<file path="src/rtl/mem_wb_stage_if.sv">
// M->W pipeline register bus: M-stage inputs, stage controls and the registered W-stage outputs.
// The stage uses the slave modport; the upstream driver and GRF side use master.
interface mem_wb_stage_if #(
  parameter int CNT_WIDTH = 32
);
  logic                 stall;
  logic                 flush;

  logic                 M_valid;
  logic [31:0]          M_PC;
  logic [4:0]           M_rd_addr;
  logic                 M_reg_write;
  logic [1:0]           M_wb_sel;
  logic [31:0]          M_alu_result;
  logic [31:0]          M_dm_read_data;

  logic                 W_valid;
  logic [31:0]          W_PC;
  logic [4:0]           W_rd_addr;
  logic [31:0]          W_write_data;
  logic                 W_reg_write;
  logic                 W_new;
  logic [CNT_WIDTH-1:0] retired_cnt;

  modport master (
    output stall, flush,
    output M_valid, M_PC, M_rd_addr, M_reg_write, M_wb_sel, M_alu_result, M_dm_read_data,
    input  W_valid, W_PC, W_rd_addr, W_write_data, W_reg_write, W_new, retired_cnt
  );

  modport slave (
    input  stall, flush,
    input  M_valid, M_PC, M_rd_addr, M_reg_write, M_wb_sel, M_alu_result, M_dm_read_data,
    output W_valid, W_PC, W_rd_addr, W_write_data, W_reg_write, W_new, retired_cnt
  );
endinterface

</file>
<file path="src/rtl/mem_wb_stage.sv">
// Write-back pipeline register: selects GRF write data at capture, handles stall/flush, counts retirements.
// Optional WB_TRACE_EN macro compiles in a per-instruction GRF write trace ($display).
module mem_wb_stage #(
  parameter logic [31:0] RESET_PC  = 32'h0000_3000,
  parameter int          CNT_WIDTH = 32
) (
  input  logic                clk,
  input  logic                reset,
  mem_wb_stage_if.slave       bus
);

  typedef enum logic [1:0] {
    WB_ALU  = 2'b00,
    WB_MEM  = 2'b01,
    WB_LINK = 2'b10,
    WB_RSVD = 2'b11
  } wb_sel_e;

  logic                 w_valid_q;
  logic [31:0]          w_pc_q;
  logic [4:0]           w_rd_addr_q;
  logic [31:0]          w_write_data_q;
  logic                 w_reg_write_q;
  logic                 w_new_q;
  logic [CNT_WIDTH-1:0] retired_cnt_q;

  logic [31:0]          link_addr;
  logic [31:0]          wb_data;
  logic                 grf_we;

  // Link address wraps naturally in 32 bits (FFFF_FFFC -> 0000_0004).
  assign link_addr = bus.M_PC + 32'd8;
  assign grf_we    = bus.M_valid & bus.M_reg_write & (bus.M_rd_addr != 5'd0);

  always_comb begin
    wb_data = 32'h0;
    case (wb_sel_e'(bus.M_wb_sel))
      WB_ALU:  wb_data = bus.M_alu_result;
      WB_MEM:  wb_data = bus.M_dm_read_data;
      WB_LINK: wb_data = link_addr;
      WB_RSVD: wb_data = 32'h0;
      default: wb_data = 32'h0;
    endcase
  end

  always_ff @(posedge clk) begin
    if (reset) begin
      w_valid_q      <= 1'b0;
      w_pc_q         <= RESET_PC;
      w_rd_addr_q    <= 5'd0;
      w_write_data_q <= 32'h0;
      w_reg_write_q  <= 1'b0;
      w_new_q        <= 1'b0;
      retired_cnt_q  <= '0;
    end else if (bus.flush) begin
      // Bubble keeps the M PC so W_PC still tracks program position.
      w_valid_q      <= 1'b0;
      w_pc_q         <= bus.M_PC;
      w_rd_addr_q    <= 5'd0;
      w_write_data_q <= 32'h0;
      w_reg_write_q  <= 1'b0;
      w_new_q        <= 1'b0;
    end else if (bus.stall) begin
      w_new_q        <= 1'b0;
    end else begin
      w_valid_q      <= bus.M_valid;
      w_pc_q         <= bus.M_PC;
      w_rd_addr_q    <= bus.M_rd_addr;
      w_write_data_q <= wb_data;
      w_reg_write_q  <= grf_we;
      w_new_q        <= 1'b1;
      if (bus.M_valid) begin
        retired_cnt_q <= retired_cnt_q + CNT_WIDTH'(1);
      end
    end
  end

  assign bus.W_valid      = w_valid_q;
  assign bus.W_PC         = w_pc_q;
  assign bus.W_rd_addr    = w_rd_addr_q;
  assign bus.W_write_data = w_write_data_q;
  assign bus.W_reg_write  = w_reg_write_q;
  assign bus.W_new        = w_new_q;
  assign bus.retired_cnt  = retired_cnt_q;

`ifdef WB_TRACE_EN
  // W_new is high for one cycle per instruction, so stalls never repeat a line.
  always @(posedge clk) begin
    if (w_new_q && w_reg_write_q) begin
      $display("%d@%h: $%d <= %h", $time, w_pc_q, w_rd_addr_q, w_write_data_q);
    end
  end
`else
`endif

endmodule
</file>
<file path="src/flat_wrapper.sv">
// flat-port wrapper written by rule: the top's interface ports become plain ports
module mem_wb_stage_flat 
#(
  parameter logic [31:0] RESET_PC  = 32'h0000_3000,
  parameter int          CNT_WIDTH = 32
)
  (clk, reset, bus_stall, bus_flush, bus_M_valid, bus_M_PC, bus_M_rd_addr, bus_M_reg_write, bus_M_wb_sel, bus_M_alu_result, bus_M_dm_read_data, bus_W_valid, bus_W_PC, bus_W_rd_addr, bus_W_write_data, bus_W_reg_write, bus_W_new, bus_retired_cnt);
  mem_wb_stage_if #(.CNT_WIDTH(CNT_WIDTH)) bus_i ();
  input  logic clk;
  input  logic reset;
  input wire logic [$bits(bus_i.stall)-1:0] bus_stall;
  input wire logic [$bits(bus_i.flush)-1:0] bus_flush;
  input wire logic [$bits(bus_i.M_valid)-1:0] bus_M_valid;
  input wire logic [$bits(bus_i.M_PC)-1:0] bus_M_PC;
  input wire logic [$bits(bus_i.M_rd_addr)-1:0] bus_M_rd_addr;
  input wire logic [$bits(bus_i.M_reg_write)-1:0] bus_M_reg_write;
  input wire logic [$bits(bus_i.M_wb_sel)-1:0] bus_M_wb_sel;
  input wire logic [$bits(bus_i.M_alu_result)-1:0] bus_M_alu_result;
  input wire logic [$bits(bus_i.M_dm_read_data)-1:0] bus_M_dm_read_data;
  output wire logic [$bits(bus_i.W_valid)-1:0] bus_W_valid;
  output wire logic [$bits(bus_i.W_PC)-1:0] bus_W_PC;
  output wire logic [$bits(bus_i.W_rd_addr)-1:0] bus_W_rd_addr;
  output wire logic [$bits(bus_i.W_write_data)-1:0] bus_W_write_data;
  output wire logic [$bits(bus_i.W_reg_write)-1:0] bus_W_reg_write;
  output wire logic [$bits(bus_i.W_new)-1:0] bus_W_new;
  output wire logic [$bits(bus_i.retired_cnt)-1:0] bus_retired_cnt;
  assign bus_i.stall = bus_stall;
  assign bus_i.flush = bus_flush;
  assign bus_i.M_valid = bus_M_valid;
  assign bus_i.M_PC = bus_M_PC;
  assign bus_i.M_rd_addr = bus_M_rd_addr;
  assign bus_i.M_reg_write = bus_M_reg_write;
  assign bus_i.M_wb_sel = bus_M_wb_sel;
  assign bus_i.M_alu_result = bus_M_alu_result;
  assign bus_i.M_dm_read_data = bus_M_dm_read_data;
  assign bus_W_valid = bus_i.W_valid;
  assign bus_W_PC = bus_i.W_PC;
  assign bus_W_rd_addr = bus_i.W_rd_addr;
  assign bus_W_write_data = bus_i.W_write_data;
  assign bus_W_reg_write = bus_i.W_reg_write;
  assign bus_W_new = bus_i.W_new;
  assign bus_retired_cnt = bus_i.retired_cnt;
  mem_wb_stage #(.RESET_PC(RESET_PC), .CNT_WIDTH(CNT_WIDTH)) u_core (.clk(clk), .reset(reset), .bus(bus_i));
endmodule
</file>
<file path="config.mk">
export PLATFORM = ihp-sg13g2
export DESIGN_NAME = mem_wb_stage_flat
export DESIGN_NICKNAME = d
export VERILOG_FILES = /design/src/rtl/mem_wb_stage_if.sv /design/src/rtl/mem_wb_stage.sv /design/src/flat_wrapper.sv
export SDC_FILE = /design/constraint.sdc
export NUM_CORES = 1
export LEC_CHECK = 0
export BUFFER_PORTS_ARGS = -buffer_cell sg13g2_buf_2
export CAP_MARGIN = 20
export CORE_MARGIN = 20
export CORE_UTILIZATION = 46
export CTS_BUF_LIST = sg13g2_buf_4
export CTS_CLUSTER_SIZE = 8
export DETAILED_ROUTE_END_ITERATION = 10
export PLACE_DENSITY = 0.81
export SYNTH_ARGS = -nofsm -noshare
export SYNTH_HDL_FRONTEND = slang
export SYNTH_SLANG_ARGS = --single-unit
</file>
<file path="constraint.sdc">
create_clock -name clk -period 1.59 [get_ports clk]
set_clock_uncertainty 0.05 [all_clocks]
set_input_delay 0 -clock clk [delete_from_list [all_inputs] [get_ports clk]]
set_output_delay 0 -clock clk [all_outputs]
set_load 0.005 [all_outputs]
</file>
==> flow_metrics.tcl <==
set metrics [dict create \
    syn_inst 698 \
    place_congestion 0.514 \
    min_path_cells 4 \
    core_area_um2 22500 \
    intPower_w 0.00440 \
    antenna_found_initial 0 \
    ys_ff_latch 104 \
    power_switching_w 0.000984 \
    grt_pass1_vias 6318 \
    finalPower_w 0.00539 \
    min_path_type "input port to flip-flop" \
    metal2_length_um 16300 \
    diodes 0 \
    die_w_um 193 \
    required_ps 1740 \
    hold_start "bus_M_dm_read_data[21]" \
    clkTransAtPathRegs_ps 60 \
    rsz0062_at_grt "false" \
    critPathTopFamily "buffers and inverters" \
    wirelength_um 31900 \
    finalMaxSlewViolations 0 \
    num_vias 6497 \
    post-route-min-period_ps 1540 \
    grtUsageTotal_pct 11.1 \
    outcome "finished, violations left" \
    r2r_start "u_core.bus.retired_cnt[7]" \
    ys_seq_area_share_pct 47.2 \
    synthSimpleGateAreaFrac_pct 24.5 \
    initial_core_util_pct 47.9 \
    cp_num_buf_inv 4 \
    crit_arrival_ps 1690 \
    vias_per_cell 5.65 \
    clock_path_buffers 2 \
    rr_worst_depth 7 \
    clock_power_share_pct 18.7 \
    crit_start "bus_M_PC[5]" \
    period_share_pct 96.6 \
    cp-end-kind "flip-flop" \
    clock-sinks 104 \
    cts_root_buf "buf_4" \
    hold_violations 0 \
    violations "max-fanout violations" \
    io_pins 213 \
    yosys.area.top_type_share_pct 47.2 \
    synth_cell_types 33 \
    synth_common_cells "dfrbpq_1, nand2_1, a21oi_1" \
    wl_metal3_um 13700 \
    die_y_um 193 \
    overflow 0 \
    finalSetupTns_ps 0 \
    slew-limit-headroom_pct 85.4 \
    crit_path_cell_trace "dlygate4sd3_1 -> buf_2 -> and4_1 -> buf_2 -> nand3_1 -> nor2_1 -> o21ai_1 -> a21oi_1 -> dlygate4sd3_1" \
    synth_comb_area_leader "simple AND/OR/NAND/NOR gates" \
    p_leak_nw 542 \
    grt_pass1_wl_um 45300 \
    syn_area_um2 10800 \
    port-buffer-count 212 \
    finalNetCount 1252 \
    path_depth 9 \
    synth_top_cells_by_area "dfrbpq_1, a21oi_1, nand2_1, nor2_1, mux2_1" \
    swShare_pct 18.3 \
    die_area_um2 37300 \
    peakVddDrop_mv 5.91 \
    cts-buffers-inserted 17 \
    synth_compound_area_share_pct 13.3 \
    route.detailed.drc 0 \
    dpl.hpwl_um 23100 \
    p_per_area_nw_per_um2 348 \
    synth_xor_area_share_pct 5.52 \
    worst_pin_slew_ps 366 \
    combPwrFrac_pct 13.6 \
    drive_above_1_share_pct 21.0 \
    cp_slowest_cell "dlygate4sd3_1" \
    rows 39 \
    ys.flop_type "dfrbpq_1" \
    num_tap_cells 0 \
    critPathLaunchType "input port" \
    first_pass_iters 5 \
    clkLatencyLatePin_ps 320 \
    drtIter0Drc 428 \
    seq_power_share_pct 67.8 \
    ant_nets 0 \
    setup_viol 0 \
    fmax_ghz 0.651 \
    synth.largest_area_cell "dfrbpq_1" \
    yosysWarnings 1 \
    postSynthAreaPerCell_um2 15.4 \
    htreeDepth 4 \
    routedWlPerCell_um 27.8 \
    cpPeakStageDelay_ps 390 \
    grt_max_degree 17 \
    path_class "input port to flip-flop" \
    drv_fanout 1 \
    cts_tree "done" \
    synthMuxAreaShare_pct 3.87 \
    dr_wl_metal4_um 1920 \
    cap_violations 0 \
    syn_to_final_growth_pct 43.3 \
    critical_path_peak_fanout 7 \
]
-- metrics by stage --
step / cells / hold slack, ps / utilization [%] / instance area [um2] / worst slack [ps]
after detailed placement: 1017 / 149 / 59.7 / 13400 / 181
after CTS: 1148 / 2.54 / 68.7 / 15500 / 70.6
after global routing: 1149 / 15.3 / 68.7 / 15500 / 3.32
after floorplan: 801 / 60.4 / - / 11500 / 281
after global placement: 1017 / 144 / 59.7 / 13400 / 209
final: 1149 / 42.1 / 68.7 / 15500 / 54.1
-- per-layer routing --
| metal | share of wire, % | track usage, % |
|---|---|---|
| Metal5 | 0 | 0 |
| Metal4 | 6.0 | 1.15 |
| Metal3 | 43 | 16.4 |
| Metal2 | 51 | 28.2 |
-- sequential cells by signal, summed over array words and instances, names as in the netlist --
register,flops
u_core.bus.W_write_data,32
u_core.bus.W_PC,32
u_core.bus.W_rd_addr,5
u_core.bus.W_reg_write,1
u_core.bus.retired_cnt,32
u_core.bus.W_new,1
u_core.bus.W_valid,1
-- path summary, 6_finish.rpt --
kind         slack [ps]                          end
max                  50  u_core.bus.W_write_data[12]
min reg2reg         250          u_core.bus.W_PC[15]
min                  40  u_core.bus.W_write_data[21]
max reg2reg         150   u_core.bus.retired_cnt[23]
-- power groups by stage --
stage	Sequential, W	Clock, W	Combinational (W)
after floorplan	0.00370	0	0.000263
after global placement	0.00370	0	0.000516
after detailed placement	0.00370	0	0.000523
after CTS	0.00365	0.00102	0.000702
after global routing	0.00365	0.00112	0.000788
final	0.00365	0.00101	0.000731
-- area by class of cell --
type                       count  area, um2
clock buffer                  17        247
clock inverter                 8       43.5
fill                        1094       7050
inverter                      22        120
multi-input combinational    513       5090
sequential                   104       5090
tie                          104        755
timing repair buffer         381       4110
-- cells in the final DEF (no fill, tap or decap), drive strengths merged --
master | Yosys | routed
a21oi | 84 | 84
nor2 | 64 | 64
nand4 | 20 | 20
dlygate4sd3 | 0 | 105
tiehi | 1 | 104
nor3 | 12 | 12
inv | 22 | 30
buf | 58 | 293
mux2 | 23 | 23
a221oi | 14 | 14
nand3 | 28 | 28
and2 | 20 | 20
and4 | 11 | 11
nor4 | 4 | 4
nand2 | 107 | 107
xnor2 | 20 | 20
xor2 | 21 | 21
nand2b | 5 | 5
a22oi | 3 | 3
o21ai | 42 | 42
a21o | 4 | 4
nand3b | 5 | 5
nor2b | 11 | 11
or2 | 3 | 3
dfrbpq | 104 | 104
or4 | 6 | 6
and3 | 6 | 6
-- kinds of logic after synthesis --
logic type,after synthesis
XOR/XNOR,41
AO/OA/AOI/OAI,147
flip-flops,104
other,1
AND/OR/NAND/NOR,302
multiplexers,23
buffers and inverters,80
-- repair_timing --
item | CTS | global route
gates resized for setup | 0 | 2
hold endpoints to repair | 75 | 0
hold buffers | 106 | 0
setup buffers | 0 | 2
endpoints found under the setup margin | 0 | 2
-- worst min-delay path, delay by kind of cell --
kind / cells / cell delay, ps
AO/OA/AOI/OAI: 2 / 190
buffers and inverters: 1 / 50
multiplexers: 1 / 110
No activity file was read; power rests on OpenSTA's default activity.
